==> src/rtl/lstm_feeder_pkg.sv <==
// Shared definitions for the lstm_feeder initiator: widths, gate indices,
// core latency and FSM state encodings.
package lstm_feeder_pkg;
    localparam int FP8_W        = 8;
    localparam int FP16_W       = 16;
    localparam int SD8_W        = 8;
    localparam int NUM_GATES    = 4;
    localparam int CORE_LATENCY = 7;

    localparam logic [1:0] GATE_F = 2'd0;
    localparam logic [1:0] GATE_I = 2'd1;
    localparam logic [1:0] GATE_G = 2'd2;
    localparam logic [1:0] GATE_O = 2'd3;

    typedef enum logic [1:0] {
        ST_IDLE  = 2'd0,
        ST_ISSUE = 2'd1,
        ST_WAIT  = 2'd2,
        ST_OUT   = 2'd3
    } state_t;
endpackage

==> src/rtl/lstm_feeder_fifo.sv <==
// x_t input FIFO for lstm_feeder: DEPTH x WIDTH, first-word-fall-through
// read port, full/empty flags, asynchronous active-low reset.
module lstm_feeder_fifo #(
    parameter int DEPTH = 4,
    parameter int WIDTH = 8
) (
    input  logic             clk,
    input  logic             rst_n,
    input  logic             push,
    input  logic [WIDTH-1:0] din,
    input  logic             pop,
    output logic [WIDTH-1:0] dout,
    output logic             full,
    output logic             empty
);
    localparam int AW = $clog2(DEPTH);

    logic [WIDTH-1:0] mem [DEPTH];
    logic [AW:0]      wr_ptr;
    logic [AW:0]      rd_ptr;

    // Extra pointer bit distinguishes full from empty when the indices match.
    assign empty = (wr_ptr == rd_ptr);
    assign full  = (wr_ptr[AW] != rd_ptr[AW]) && (wr_ptr[AW-1:0] == rd_ptr[AW-1:0]);
    assign dout  = mem[rd_ptr[AW-1:0]];

    // Storage and pointer update; a push while full is dropped.
    always_ff @(posedge clk or negedge rst_n) begin
        if (!rst_n) begin
            wr_ptr <= '0;
            rd_ptr <= '0;
            for (int i = 0; i < DEPTH; i++) mem[i] <= '0;
        end else begin
            if (push && !full) begin
                mem[wr_ptr[AW-1:0]] <= din;
                wr_ptr <= wr_ptr + 1'b1;
            end
            if (pop && !empty) rd_ptr <= rd_ptr + 1'b1;
        end
    end
endmodule

==> src/rtl/lstm_feeder.sv <==
// lstm_feeder: initiator for the lstm_top core. Buffers x_t, holds per-gate
// FloatSD8 weights / FP16 biases, issues one timestep at a time, returns h_out
// to the host and feeds h_out/c_next back as h_prev/c_prev.
// Optional feature: define LSTM_FEEDER_TIMEOUT_EN to enable the core-ready
// watchdog (sticky err, step dropped after TIMEOUT_CYCLES in WAIT).
module lstm_feeder
    import lstm_feeder_pkg::*;
#(
    parameter int FIFO_DEPTH     = 4,
    parameter int H_SHIFT        = 4,
    parameter int TIMEOUT_CYCLES = 32
) (
    input  logic              clk,
    input  logic              rst_n,
    input  logic              cfg_wr,
    input  logic [1:0]        cfg_gate,
    input  logic [SD8_W-1:0]  cfg_w,
    input  logic [FP16_W-1:0] cfg_b,
    output logic              cfg_ready,
    input  logic [15:0]       seq_len,
    input  logic              x_valid,
    input  logic [FP8_W-1:0]  x_data,
    output logic              x_ready,
    output logic              core_start,
    output logic [FP8_W-1:0]  core_x,
    output logic [FP8_W-1:0]  core_hprev,
    output logic [FP16_W-1:0] core_cprev,
    output logic [SD8_W-1:0]  core_w,
    output logic [FP16_W-1:0] core_bias,
    input  logic              core_ready,
    input  logic [FP16_W-1:0] core_h,
    input  logic [FP16_W-1:0] core_c,
    output logic              h_valid,
    output logic [FP16_W-1:0] h_data,
    output logic              h_last,
    input  logic              h_ready,
    output logic              err
);
    state_t                   state;
    logic [1:0]               g;
    logic [SD8_W-1:0]         w_reg [NUM_GATES];
    logic [FP16_W-1:0]        b_reg [NUM_GATES];
    logic [15:0]              step;
    logic [15:0]              len;
    logic [15:0]              seq_len_eff;
    logic                     fifo_full;
    logic                     fifo_empty;
    logic                     fifo_push;
    logic [FP8_W-1:0]         fifo_dout;
    logic                     start_issue;
    logic                     last_step;
    logic [SD8_W-1:0]         w0_fwd;
    logic [FP16_W-1:0]        b0_fwd;
    logic signed [FP16_W-1:0] h_shifted;

`ifdef LSTM_FEEDER_TIMEOUT_EN
    localparam logic [15:0] TO_LIMIT = 16'(TIMEOUT_CYCLES - 1);
    logic [15:0] wait_cnt;
    logic        err_q;
    assign err = err_q;
`else
    assign err = 1'b0;
`endif

    // Clamp a signed 16-bit value into the FP8 h_prev range [-128, 127].
    function automatic logic [FP8_W-1:0] sat8(input logic signed [FP16_W-1:0] v);
        if (v > 16'sd127)       return 8'h7F;
        else if (v < -16'sd128) return 8'h80;
        else                    return v[FP8_W-1:0];
    endfunction

    lstm_feeder_fifo #(.DEPTH(FIFO_DEPTH), .WIDTH(FP8_W)) u_fifo (
        .clk   (clk),
        .rst_n (rst_n),
        .push  (fifo_push),
        .din   (x_data),
        .pop   (start_issue),
        .dout  (fifo_dout),
        .full  (fifo_full),
        .empty (fifo_empty)
    );

    assign cfg_ready   = (state == ST_IDLE);
    assign x_ready     = !fifo_full;
    assign fifo_push   = x_valid && !fifo_full;
    assign start_issue = !fifo_empty && ((state == ST_IDLE) || ((state == ST_OUT) && h_ready));
    assign last_step   = (step == len - 16'd1);
    assign seq_len_eff = (seq_len == 16'd0) ? 16'd1 : seq_len;
    assign h_shifted   = $signed(core_h) >>> H_SHIFT;

    // A gate-F write landing in the same cycle IDLE exits must reach the first ISSUE beat.
    assign w0_fwd = (cfg_wr && cfg_ready && (cfg_gate == GATE_F)) ? cfg_w : w_reg[GATE_F];
    assign b0_fwd = (cfg_wr && cfg_ready && (cfg_gate == GATE_F)) ? cfg_b : b_reg[GATE_F];

    // Per-gate weight/bias registers, writable only while idle.
    always_ff @(posedge clk or negedge rst_n) begin
        if (!rst_n) begin
            for (int i = 0; i < NUM_GATES; i++) begin
                w_reg[i] <= '0;
                b_reg[i] <= '0;
            end
        end else if (cfg_wr && cfg_ready) begin
            w_reg[cfg_gate] <= cfg_w;
            b_reg[cfg_gate] <= cfg_b;
        end
    end

    // Timestep sequencer: issue gate schedule, wait for core, hand result to host.
    always_ff @(posedge clk or negedge rst_n) begin
        if (!rst_n) begin
            state      <= ST_IDLE;
            g          <= GATE_F;
            step       <= '0;
            len        <= '0;
            core_start <= 1'b0;
            core_x     <= '0;
            core_hprev <= '0;
            core_cprev <= '0;
            core_w     <= '0;
            core_bias  <= '0;
            h_valid    <= 1'b0;
            h_data     <= '0;
            h_last     <= 1'b0;
`ifdef LSTM_FEEDER_TIMEOUT_EN
            wait_cnt   <= '0;
            err_q      <= 1'b0;
`endif
        end else begin
            core_start <= 1'b0;
            case (state)
                ST_ISSUE: begin
                    // seq_len is captured on the first beat of a sequence's first step
                    if ((g == GATE_F) && (step == 16'd0)) len <= seq_len_eff;
                    if (g == GATE_O) begin
                        state     <= ST_WAIT;
                        core_w    <= '0;
                        core_bias <= '0;
`ifdef LSTM_FEEDER_TIMEOUT_EN
                        wait_cnt  <= '0;
`endif
                    end else begin
                        g         <= g + 2'd1;
                        core_w    <= w_reg[g + 2'd1];
                        core_bias <= b_reg[g + 2'd1];
                    end
                end
                ST_WAIT: begin
                    if (core_ready) begin
                        state      <= ST_OUT;
                        h_valid    <= 1'b1;
                        h_data     <= core_h;
                        h_last     <= last_step;
                        core_cprev <= core_c;
                        core_hprev <= sat8(h_shifted);
                    end
`ifdef LSTM_FEEDER_TIMEOUT_EN
                    else if (wait_cnt == TO_LIMIT) begin
                        err_q <= 1'b1;
                        state <= ST_IDLE;
                    end else begin
                        wait_cnt <= wait_cnt + 16'd1;
                    end
`endif
                end
                ST_OUT: begin
                    if (h_ready) begin
                        h_valid <= 1'b0;
                        h_last  <= 1'b0;
                        state   <= ST_IDLE;
                        if (h_last) begin
                            step       <= '0;
                            core_hprev <= '0;
                            core_cprev <= '0;
                        end else begin
                            step <= step + 16'd1;
                        end
                    end
                end
                default: ;
            endcase
            // Entering ISSUE (from IDLE or straight from OUT) presents gate F and pops x_t.
            if (start_issue) begin
                state      <= ST_ISSUE;
                g          <= GATE_F;
                core_start <= 1'b1;
                core_x     <= fifo_dout;
                core_w     <= w0_fwd;
                core_bias  <= b0_fwd;
            end
        end
    end
endmodule

==> config.mk <==
export PLATFORM = ihp-sg13g2
export DESIGN_NAME = lstm_feeder
export DESIGN_NICKNAME = d
export VERILOG_FILES = /design/src/rtl/lstm_feeder_pkg.sv /design/src/rtl/lstm_feeder_fifo.sv /design/src/rtl/lstm_feeder.sv
export SDC_FILE = /design/constraint.sdc
export NUM_CORES = 1
export LEC_CHECK = 0
export BUFFER_PORTS_ARGS = -buffer_cell sg13g2_buf_2
export CAP_MARGIN = 25
export CORE_ASPECT_RATIO = 1.75
export CORE_MARGIN = 20
export CORE_UTILIZATION = 41
export CTS_BUF_LIST = sg13g2_buf_2 sg13g2_buf_4 sg13g2_buf_8
export DETAILED_ROUTE_END_ITERATION = 10
export PLACE_DENSITY = 0.69
export SETUP_SLACK_MARGIN = 0.5
export SLEW_MARGIN = 20
export SYNTH_ARGS = -nofsm -noshare
export SYNTH_HDL_FRONTEND = slang
export SYNTH_SLANG_ARGS = --single-unit
==> constraint.sdc <==
create_clock -name clk -period 1.3 [get_ports clk]
set_input_delay 0.13 -clock clk [delete_from_list [all_inputs] [get_ports clk]]
set_output_delay 0.13 -clock clk [all_outputs]
set_load 0.005 [all_outputs]
==> ihp-sg13g2_excerpts/config.mk <==
# Some lines of ihp-sg13g2/config.mk
# The design's config.mk overrides what is set with ?=.
export DONT_USE_CELLS += \
sg13g2_lgcp_1 \
sg13g2_sighold \
sg13g2_slgcp_1 \
sg13g2_dfrbp_2
export IO_PLACER_V ?= Metal2
export IO_PLACER_H ?= Metal3
export CORE_MARGIN ?= 17.5
export PLACE_DENSITY ?= 0.65
export MIN_ROUTING_LAYER    ?= Metal2
export MAX_ROUTING_LAYER    ?= Metal5
==> ihp-sg13g2_excerpts/tech.lef <==
# Some lines of ihp-sg13g2/lef/sg13g2_tech.lef
LAYER Metal1
  TYPE ROUTING ;
  DIRECTION HORIZONTAL ;
  PITCH 0.42 ;
  WIDTH 0.16 ;
END Metal1
LAYER Metal2
  TYPE ROUTING ;
  DIRECTION VERTICAL ;
  PITCH 0.48 ;
  WIDTH 0.20 ;
END Metal2
LAYER Metal3
  TYPE ROUTING ;
  DIRECTION HORIZONTAL ;
  PITCH 0.42 ;
  WIDTH 0.20 ;
END Metal3
LAYER Metal4
  TYPE ROUTING ;
  DIRECTION VERTICAL ;
  PITCH 0.48 ;
  WIDTH 0.20 ;
END Metal4
LAYER Metal5
  TYPE ROUTING ;
  DIRECTION HORIZONTAL ;
  PITCH 0.42 ;
  WIDTH 0.20 ;
END Metal5
# Some lines of ihp-sg13g2/lef/sg13g2_stdcell.lef
SITE CoreSite
  CLASS CORE ;
  SIZE 0.48 BY 3.78 ;
END CoreSite
==> ihp-sg13g2_excerpts/setRC.tcl <==
# Some lines of ihp-sg13g2/setRC.tcl
# Resistance in kohm and capacitance in pF, per um of wire. Final timing uses extracted values instead.
set_layer_rc -layer Metal2 -resistance 2.53519E-03 -capacitance 1.69121E-04
set_layer_rc -layer Metal3 -resistance 1.54329E-03 -capacitance 1.82832E-04
set_layer_rc -layer Metal4 -resistance 6.31424E-04 -capacitance 1.66454E-04
set_layer_rc -layer Metal5 -resistance 6.84051E-04 -capacitance 8.57431E-05
set_wire_rc -signal -resistance 2.07259E-03 -capacitance 1.73072E-04
set_wire_rc -clock -resistance 2.48603E-03 -capacitance 1.44812E-04
==> ihp-sg13g2_excerpts/cells.lib <==
/* An excerpt, not the whole library; the values are those that the flow read. It holds, for a
   selection of cell families, the type with the most total area after synthesis of run 1. It also
   covers part of the worst setup path after layout of run 1. Delay tables are given for some arcs
   of that path, cut to the rows and columns near its slews and loads. Of an arc's conditions, only
   those that set its delay on the path are kept. The other tables are samples, cut to their first
   index points. Other cells, attributes and tables are omitted. */
/* ihp-sg13g2/lib/sg13g2_stdcell_typ_1p20V_25C.lib */
library (sg13g2_stdcell_typ_1p20V_25C) {
  delay_model : table_lookup;
  capacitive_load_unit (1,pf);
  leakage_power_unit : "1pW";
  time_unit : "1ns";
  voltage_unit : "1V";
  nom_temperature : 25;
  nom_voltage : 1.2;
  operating_conditions (sg13g2_stdcell_typ_1p20V_25C) {
    process : 1;
    temperature : 25;
    voltage : 1.2;
  }
  lu_table_template (TIMING_DELAY_7x7ds1) {
    variable_1 : input_net_transition;
    variable_2 : total_output_net_capacitance;
  }
  power_lut_template (passive_POWER_7x1ds1) {
    variable_1 : input_transition_time;
  }
  cell (sg13g2_a22oi_1) {
    area : 10.8486;
    cell_leakage_power : 138.865;
    pin (Y) {
      direction : "output";
      function : "!((A1*A2)+(B1*B2))";
      max_capacitance : 0.3;
    }
    pin (A1) {
      direction : "input";
      capacitance : 0.00310361;
    }
    pin (A2) {
      direction : "input";
      capacitance : 0.00309569;
    }
    pin (B1) {
      direction : "input";
      capacitance : 0.00303787;
    }
    pin (B2) {
      direction : "input";
      capacitance : 0.00301539;
    }
  }
  cell (sg13g2_and2_2) {
    area : 10.8864;
    pin (X) {
      direction : "output";
      function : "(A*B)";
      max_capacitance : 0.6;
      timing () {
        related_pin : "B";
        timing_sense : positive_unate;
        timing_type : combinational;
        cell_fall (TIMING_DELAY_7x7ds1) {
          index_1 ("0.0966, 0.174, 0.3294");
          index_2 ("0.001, 0.0468");
          values ( \
            "0.114146, 0.179688", \
            "0.142229, 0.209803", \
            "0.18397, 0.255724" \
          );
        }
      }
    }
    pin (A) {
      direction : "input";
      capacitance : 0.00253864;
    }
    pin (B) {
      direction : "input";
      capacitance : 0.00255322;
    }
  }
  cell (sg13g2_buf_1) {
    area : 7.2576;
    pin (X) {
      direction : "output";
      function : "A";
      max_capacitance : 0.3;
      timing () {
        related_pin : "A";
        timing_sense : positive_unate;
        timing_type : combinational;
        cell_rise (TIMING_DELAY_7x7ds1) {
          index_1 ("0.0186, 0.0966, 0.174, 0.3294");
          index_2 ("0.001, 0.0234, 0.039");
          values ( \
            "0.0497009, 0.115315, 0.158891", \
            "0.0829743, 0.149228, 0.192875", \
            "0.103788, 0.170779, 0.214343", \
            "0.132908, 0.202704, 0.246186" \
          );
        }
      }
    }
    pin (A) {
      direction : "input";
      capacitance : 0.00226339;
    }
  }
  cell (sg13g2_dfrbpq_1) {
    area : 48.9888;
    cell_leakage_power : 510.516;
    pin (Q) {
      direction : "output";
      function : "IQ";
      max_capacitance : 0.3;
    }
    pin (CLK) {
      direction : "input";
      capacitance : 0.00276968;
      internal_power () {
        rise_power (passive_POWER_7x1ds1) {
          index_1 ("0.0186, 0.0966");
          values ( \
            "0.0110468, 0.0106605" \
          );
        }
      }
    }
    pin (D) {
      direction : "input";
      capacitance : 0.00141962;
    }
    pin (RESET_B) {
      direction : "input";
      capacitance : 0.00508666;
    }
    ff (IQ,IQN) {
      clear : "RESET_B'";
      clocked_on : "CLK";
      next_state : "D";
    }
  }
  cell (sg13g2_dfrbpq_2) {
    area : 50.8032;
    pin (Q) {
      direction : "output";
      function : "IQ";
      max_capacitance : 0.6;
      timing () {
        related_pin : "CLK";
        timing_sense : non_unate;
        timing_type : rising_edge;
        cell_rise (TIMING_DELAY_7x7ds1) {
          index_1 ("0.0186, 0.0966");
          index_2 ("0.001, 0.0468");
          values ( \
            "0.167479, 0.239245", \
            "0.205028, 0.276785" \
          );
        }
      }
    }
    pin (CLK) {
      direction : "input";
      capacitance : 0.00277906;
    }
    pin (D) {
      direction : "input";
      capacitance : 0.00142328;
    }
    pin (RESET_B) {
      direction : "input";
      capacitance : 0.00513072;
    }
    ff (IQ,IQN) {
      clear : "RESET_B'";
      clocked_on : "CLK";
      next_state : "D";
    }
  }
  cell (sg13g2_mux2_1) {
    area : 18.144;
    cell_leakage_power : 246.339;
    pin (X) {
      direction : "output";
      function : "(!S*A0)+(S*A1)";
      max_capacitance : 0.3;
      timing () {
        related_pin : "S";
        timing_sense : negative_unate;
        timing_type : combinational;
        when : "(A0 * !A1)";
        cell_fall (TIMING_DELAY_7x7ds1) {
          index_1 ("0.0186, 0.0966");
          index_2 ("0.001, 0.0234");
          values ( \
            "0.138607, 0.204684", \
            "0.171992, 0.237997" \
          );
        }
      }
    }
    pin (A0) {
      direction : "input";
      capacitance : 0.00278055;
    }
    pin (A1) {
      direction : "input";
      capacitance : 0.00288461;
    }
    pin (S) {
      direction : "input";
      capacitance : 0.00505031;
    }
  }
  cell (sg13g2_nand2_1) {
    area : 7.2576;
    cell_leakage_power : 81.2456;
    pin (Y) {
      direction : "output";
      function : "!(A*B)";
      max_capacitance : 0.3;
    }
    pin (A) {
      direction : "input";
      capacitance : 0.00288593;
    }
    pin (B) {
      direction : "input";
      capacitance : 0.00297812;
    }
  }
  cell (sg13g2_nand2_2) {
    area : 10.8864;
    pin (Y) {
      direction : "output";
      function : "!(A*B)";
      max_capacitance : 0.6;
      timing () {
        related_pin : "A";
        timing_sense : negative_unate;
        timing_type : combinational;
        cell_rise (TIMING_DELAY_7x7ds1) {
          index_1 ("0.0186, 0.0966, 0.174");
          index_2 ("0.001, 0.0468");
          values ( \
            "0.0204448, 0.0866931", \
            "0.0389719, 0.129352", \
            "0.0479238, 0.162963" \
          );
        }
      }
    }
    pin (A) {
      direction : "input";
      capacitance : 0.00559162;
    }
    pin (B) {
      direction : "input";
      capacitance : 0.00571313;
    }
  }
  cell (sg13g2_o21ai_1) {
    area : 9.072;
    cell_leakage_power : 126.64;
    pin (Y) {
      direction : "output";
      function : "!((A1+A2)*B1)";
      max_capacitance : 0.3;
    }
    pin (A1) {
      direction : "input";
      capacitance : 0.00337155;
    }
    pin (A2) {
      direction : "input";
      capacitance : 0.0033406;
    }
    pin (B1) {
      direction : "input";
      capacitance : 0.00320963;
    }
  }
}
Cells and area after synthesis of run 1, for the excerpt's cell types
{ "synth_cells_by_type": {"columns": ["cell_type", "count", "area_um2"], "rows": [
  ["dfrbpq_1", 245, 12002.3],
  ["mux2_1", 178, 3229.6],
  ["nand2_1", 106, 769.3],
  ["o21ai_1", 59, 535.2],
  ["a22oi_1", 42, 455.6],
  ["buf_1", 47, 341.1],
  ["other types (30)", 270, 3079.0],
  ["total", 947, 20412.2]
]} }

Cell delays on the worst setup path of the routed design of run 1
With extracted wires. A load is pins plus wire; the timer also models wire resistance, so a delay can differ from the table's value at that load.
{ "layout_path_start": {"kind": "register -> register", "launch_clk_at_ns": 0.2793} }
{ "layout_arcs": {"columns": ["cell_type", "pins", "edge_in_out", "wire_delay_in_ns", "input_slew_ns", "output_load_pF", "arc_delay_ns"], "rows": [
  ["dfrbpq_2", "CLK to Q", "rise to rise", 0.0000, 0.0332, 0.0146, 0.1956],
  ["xnor2_1", "A to Y", "rise to rise", 0.0003, 0.0428, 0.0097, 0.1145],
  ["buf_1", "A to X", "rise to rise", 0.0000, 0.1133, 0.0059, 0.1021],
  ["buf_1", "A to X", "rise to rise", 0.0001, 0.0364, 0.0055, 0.0704],
  ["nand3b_1", "B to Y", "rise to fall", 0.0000, 0.0320, 0.0120, 0.1278],
  ["and2_2", "B to X", "fall to fall", 0.0001, 0.1209, 0.0159, 0.1444],
  ["nand2_2", "A to Y", "fall to rise", 0.0002, 0.0409, 0.0054, 0.0328],
  ["or2_1", "B to X", "rise to rise", 0.0000, 0.0377, 0.0104, 0.0880],
  ["buf_8", "A to X", "rise to rise", 0.0001, 0.0526, 0.0664, 0.0973],
  ["mux2_1", "S to X", "rise to fall", 0.0010, 0.0459, 0.0033, 0.1572]
]} }
{ "layout_path_end": {"arrival_ns": 1.4112, "required_time_ns": 1.4610, "path_slack_ns": 0.0497} }

==> flow_metrics.tcl, run 1 <==
set metrics [dict create \
    crit_top_cell "buf_1" \
    drtIter0Drc 316 \
    dp_worst_setup_slack_ns -0.0341 \
    critPathRequiredTime_ns 1.46 \
    wl_metal3_um 16400 \
    grt_max_degree 9 \
    die_h_um 335 \
    crit_start "u_fifo.rd_ptr[0]$_DFFE_PN0P_" \
    syn_nets 1035 \
    hp-start "seq_len[6]" \
    cts-htree-levels 3 \
    setup_viol 0 \
    die_area_sq_um 69900 \
    holdCritPathClass "primary input to flop" \
    endpoint_kind "flop" \
    ioPinCount 166 \
    cts.sinks 245 \
    post-place-cells 1200 \
    ys.flop_type "dfrbpq_1" \
    routabilityCongestion 0.574 \
    root_buffer "buf_8" \
    yosys-top-cells-area "dfrbpq_1, mux2_1, nand2_1, o21ai_1, a22oi_1" \
    wirelength_um 39900 \
    clockBufferDepth 3 \
    viasPerCell 6.15 \
    post_dp_cell_area_sq_um 22800 \
    grt_pass1_wl_um 59900 \
    setup_tns_ns 0 \
    fin_area_sq_um 26000 \
    path_cells "xnor2_1 -> buf_1 -> buf_1 -> nand3b_1 -> and2_2 -> nand2_2 -> or2_1 -> buf_8 -> mux2_1" \
    slew_violations 0 \
    yosys_warnings 1 \
    worst_pin_slew_ns 0.401 \
    timing.fmax_mhz 800 \
    ys_seq_area_frac 0.588 \
    final_util 0.529 \
    crit_fanout 8 \
    slew_headroom 0.840 \
    grt.overflow.total 0 \
    ys_seq_elements 245 \
    synth_top_area_cell "dfrbpq_1" \
    arrival_ns 1.41 \
    vias 8076 \
    wl_metal2_um 22700 \
    clk_latency_ns 0.28 \
    fin_crit_ns 1.25 \
    port_buffers 164 \
    clk_pin_slew_worst_paths_ns 0.03 \
    ys_types 36 \
    power_leakage_uw 1.67 \
    crit_buf_inv 3 \
    largest_reg_flops 64 \
    worst_path_max_delay_cell "dfrbpq_2" \
    postSynthAreaPerCell_sq_um 21.6 \
    core_sq_um 49000 \
    cts-buffers-inserted 40 \
    wl_per_cell_um 30.4 \
    area_growth_pct 27.1 \
    die_width_um 209 \
    tritoncts "done" \
    drive_gt1_frac 0.300 \
    syn_inst 947 \
    route.metal4.wl_um 808 \
    cpPeakStageDelay_ns 0.20 \
    hpwl_um 30100 \
    worst_slack_ns 0.0497 \
    layout.cells.non_filler 1313 \
    cp_top_family "simple AND/OR/NAND/NOR gates" \
    cellPowerDensity_nw_per_um2 1060 \
    synth_area_sq_um 20400 \
    drv_fanout 0 \
    n_antenna_cell 0 \
    rows 77 \
    antenna_left 0 \
    critical_path_class "flop to flop" \
    drv_cap 0 \
    synth_top_area_share 0.588 \
    rsz0062_at_grt "yes" \
    peakVddDrop_mv 10.7 \
    finalClockSkew_ns 0.00925 \
    antenna_found_initial 0 \
    tap_cells 0 \
    track_usage 0.0744 \
    first_pass_iters 4 \
    fin_crit_sh 0.962 \
    worst_setup_path_start_kind "flop" \
    drcViolationCount 0 \
    hold_viol 0 \
    start_util 0.416 \
    nets 1401 \
    grt_pass1_vias 8358 \
    status "complete, no violations" \
    worstReg2RegStart "u_fifo.rd_ptr[0]$_DFFE_PN0P_" \
]
-- final cells by class --
cell class                      count  area [sq um]
Fill cell                        2563         23100
Clock buffer                       42           991
Inverter                           24           136
Timing Repair Buffer              405          5170
Tie cell                            1          7.26
Sequential cell                   245         12000
Multi-Input combinational cell    596          7620
-- per-stage QoR --
stage                     power (uW)  hold slack (ns)
after global placement         21900            0.272
after detailed placement       22000            0.279
final                          27500           0.0443
after global routing           28800        -0.000289
after floorplan                19700            0.227
after CTS                      26500          0.00751
-- power breakdown --
part           switching, uW  internal [uW]
Sequential               979          14500
Clock                   1830           2380
Combinational           3180           4570
-- layout by cell type, fill, tap and decap left out, types with 18 or more instances in the layout --
cell type / instances
mux2_1: 178
buf_16: 25
nand2_1: 83
nand3_1: 19
o21ai_1: 59
xnor2_1: 19
nand2_2: 23
buf_8: 95
a22oi_1: 42
buf_2: 207
dfrbpq_1: 231
buf_1: 115
inv_1: 23
a21oi_1: 30
nor2b_1: 29
nor2_1: 18
-- logic make-up (layout without fill, tap and decap cells) --
family / count (synthesis) / after routing / synth area share
AOI/OAI and AO/OA: 143 / 143 / 0.0686
xor gates and xnor gates: 23 / 23 / 0.0164
buffers and inverters: 105 / 471 / 0.0476
DFF: 245 / 245 / 0.588
muxes: 187 / 187 / 0.175
other: 1 / 1 / 0.000356
and+or+nand+nor: 243 / 243 / 0.104
-- per-layer routing --
| layer | GRT usage | part of all wire |
|---|---|---|
| Metal5 | 0 | 0 |
| Metal3 | 0.110 | 0.41 |
| Metal4 | 0 | 0.020 |
| Metal2 | 0.196 | 0.57 |
-- cell usage after synthesis (6+ instances only) --
library cell	instances
mux2_1	178
nor2b_1	29
nand2_1	106
and3_1	6
buf_2	15
xnor2_1	19
buf_1	47
and2_1	8
a21oi_1	35
nand3b_1	8
mux4_1	9
o21ai_1	59
nor2_1	23
nand4_1	8
nand3_1	19
nor3_1	8
dfrbpq_1	245
buf_8	9
buf_4	10
nor4_1	8
a22oi_1	42
inv_1	23
-- repair_timing --
item	4_1_cts	5_1_grt
resized for setup	49	141
pin swaps	29	57
setup endpoints to repair	248	251
hold buffers	0	1
setup buffers	37	33
hold endpoints to repair	0	1
-- worst reg2reg max path, delay by kind of cell (launching register included) --
family	cells	stage delay, ns
xor+xnor	1	0.11
buf+inv	3	0.27
simple gates	4	0.39
mux	1	0.16
flops	1	0.20
-- path summary, 6_finish.rpt --
check | slack [ns] | to | cells past startpoint
setup / recovery | 0.05 | u_fifo.mem[20]$_DFFE_PN0P_ | 9
hold / removal | 0.04 | len[6]$_DFFE_PN0P_ | 2
setup reg to reg | 0.05 | u_fifo.mem[20]$_DFFE_PN0P_ | 9
hold reg to reg | 0.28 | u_fifo.rd_ptr[2]$_DFFE_PN0P_ | 1
max in group asynchronous | 0.72 | w_reg[4]$_DFFE_PN0P_ | 3
min in group asynchronous | 0.19 | step[4]$_DFFE_PN0P_ | 2
No activity file was read; power rests on OpenSTA's default activity.
==> run 2: changes to the inputs <==
CAP_MARGIN = 5   (was 25)
PLACE_DENSITY = not set   (was 0.69)
PLACE_DENSITY_LB_ADDON = 0.05   (was not set)
==> run 2 against run 1 <==
Effect of this change:
- sequential power hardly changed
- final cell count rose by 0.15%
- total power fell by 1.3%
- critical path depth is the same
- final area decreased by 0.83%
- sequential share of layout area rose by 0.36 points
- core utilization down 0.44 points
- critical path type unchanged
- register-to-register slack about the same
- largest power group unchanged
==> flow_metrics.tcl, run 2 (synthesized netlist as in run 1, its figures left out) <==
set metrics [dict create \
    critical_path_class "flop to flop" \
    grt_max_degree 9 \
    vias 7850 \
    power_uw 27100 \
    port_buffers 164 \
    nets 1403 \
    root_buffer "buf_8" \
    die_area_sq_um 69900 \
    cellPowerDensity_nw_per_um2 1050 \
    die_width_um 209 \
    setup_viol 0 \
    holdCritPathClass "primary input to flop" \
    rsz0062_at_grt "yes" \
    tap_cells 0 \
    slew_headroom 0.889 \
    hold_viol 0 \
    rows 77 \
    area_growth_pct 26.1 \
    final_util 0.525 \
    post-place-cells 1217 \
    power_leakage_uw 1.65 \
    grt_pass1_vias 8637 \
    clk_pin_slew_worst_paths_ns 0.03 \
    layout_common_cells "dfrbpq_1, buf_2, mux2_1, buf_1, buf_8" \
    first_pass_iters 5 \
    worst_setup_path_start_kind "flop" \
    wirelength_um 40800 \
    worst_slack_ns 0.0483 \
    critPathRequiredTime_ns 1.47 \
    drv_fanout 0 \
    start_util 0.416 \
    grt_pass1_wl_um 61600 \
    worst_pin_slew_ns 0.279 \
    power_frac_comb 0.271 \
    drv_cap 0 \
    drive_gt1_frac 0.300 \
    finalClockSkew_ns 0.0108 \
    hpwl_um 31000 \
    core_sq_um 49000 \
    antenna_left 0 \
    die_h_um 335 \
    fin_crit_ns 1.25 \
    cts-htree-levels 3 \
    drtIter0Drc 263 \
    power_frac_seq 0.571 \
    largest_reg_flops 64 \
    status "complete, no violations" \
    worst_r2r_path_depth 9 \
    wl_per_cell_um 31.0 \
    peakVddDrop_mv 17.1 \
    antenna_found_initial 0 \
    cts.sinks 245 \
    crit_fanout 8 \
    arrival_ns 1.42 \
    layout.cells.non_filler 1315 \
    clkPwrFrac 0.158 \
    switching_share 0.219 \
    clk_latency_ns 0.29 \
    fin_crit_sh 0.963 \
    tritoncts "done" \
    p_int_uw 21200 \
    endpoint_kind "flop" \
    slew_violations 0 \
    min_path_cells 2 \
    routabilityCongestion 0.559 \
    cts-buffers-inserted 40 \
    n_antenna_cell 0 \
    ioPinCount 166 \
    track_usage 0.0773 \
    layout_commonest_cell "dfrbpq_1" \
    timing.fmax_mhz 799 \
    power_switching_uw 5940 \
    viasPerCell 5.97 \
    worst_hold_slack_ns 0.0380 \
    drcViolationCount 0 \
    dp_worst_setup_slack_ns -0.0381 \
    grt.overflow.total 0 \
    clockBufferDepth 3 \
]
==> run 2: cell count changes in the layout (fill, tap and decap cells not counted), sizes merged <==
cell,previous run,this run
buf,446,445
dlygate4sd3,1,4
==> run 2: repair_timing <==
item                                   in CTS  in global routing
setup endpoints to repair                 248                248
endpoints found under the hold margin       0                  4
setup buffers                              28                 24
pin swaps                                  20                 36
gates resized for setup                    62                118
hold buffers                                0                  4
cloned                                      0                  0
==> run 2: cell type report <==
cell class | instances | area (sq um)
Clock buffer | 42 | 991
Fill cell | 2689 | 23300
Sequential cell | 245 | 12000
Tie cell | 1 | 7.26
Multi-Input combinational cell | 596 | 7670
Timing Repair Buffer | 407 | 4910
Inverter | 24 | 136
==> run 2: power by group through the flow <==
stage                     Combinational (uW)  Sequential, uW  Clock, uW
after floorplan                         4470           15300          0
after global placement                  6420           15600          0
after detailed placement                6480           15600          0
after CTS                               6830           15500       4380
after global routing                    8090           15700       4670
final                                   7350           15500       4290
==> run 2: final timing paths <==
check,slack (ns),endpoint,startpoint
min reg2reg,0.28,core_hprev[2]$_DFFE_PN0P_,core_hprev[2]$_DFFE_PN0P_
max in group asynchronous,0.62,w_reg[28]$_DFFE_PN0P_,rst_n
min,0.04,len[4]$_DFFE_PN0P_,seq_len[4]
min in group asynchronous,0.14,step[3]$_DFFE_PN0P_,rst_n
max reg2reg,0.05,len[6]$_DFFE_PN0P_,state[0]$_DFFE_PN0P_
max,0.05,len[6]$_DFFE_PN0P_,state[0]$_DFFE_PN0P_
==> run 2: critical path, stage by stage (launching register included) <==
cell and delay, ns:
dfrbpq_2 0.19, nor2b_2 0.11, nand2b_2 0.06, nor4_2 0.09, buf_2 0.11, nand3_1 0.08
nor4_2 0.10, buf_2 0.14, buf_8 0.10, mux2_1 0.15
==> run 2: layer usage <==
metal / share of wire / up-vias / wire length (um) / global-route usage
Metal5: 0 / - / 0 / 0
Metal4: 0.015 / 0 / 620 / 0
Metal3: 0.43 / 76 / 17700 / 0.122
Metal2: 0.55 / 3513 / 22500 / 0.194
Metal1: - / 4261 / - / -
==> run 2: per-stage QoR <==
step | TNS, ns | area, sq um
final | 0 | 25700
after global placement | -0.159 | 22900
after CTS | 0 | 24500
after floorplan | -0.287 | 21100
after global routing | -1.07 | 25700
after detailed placement | -0.257 | 22900
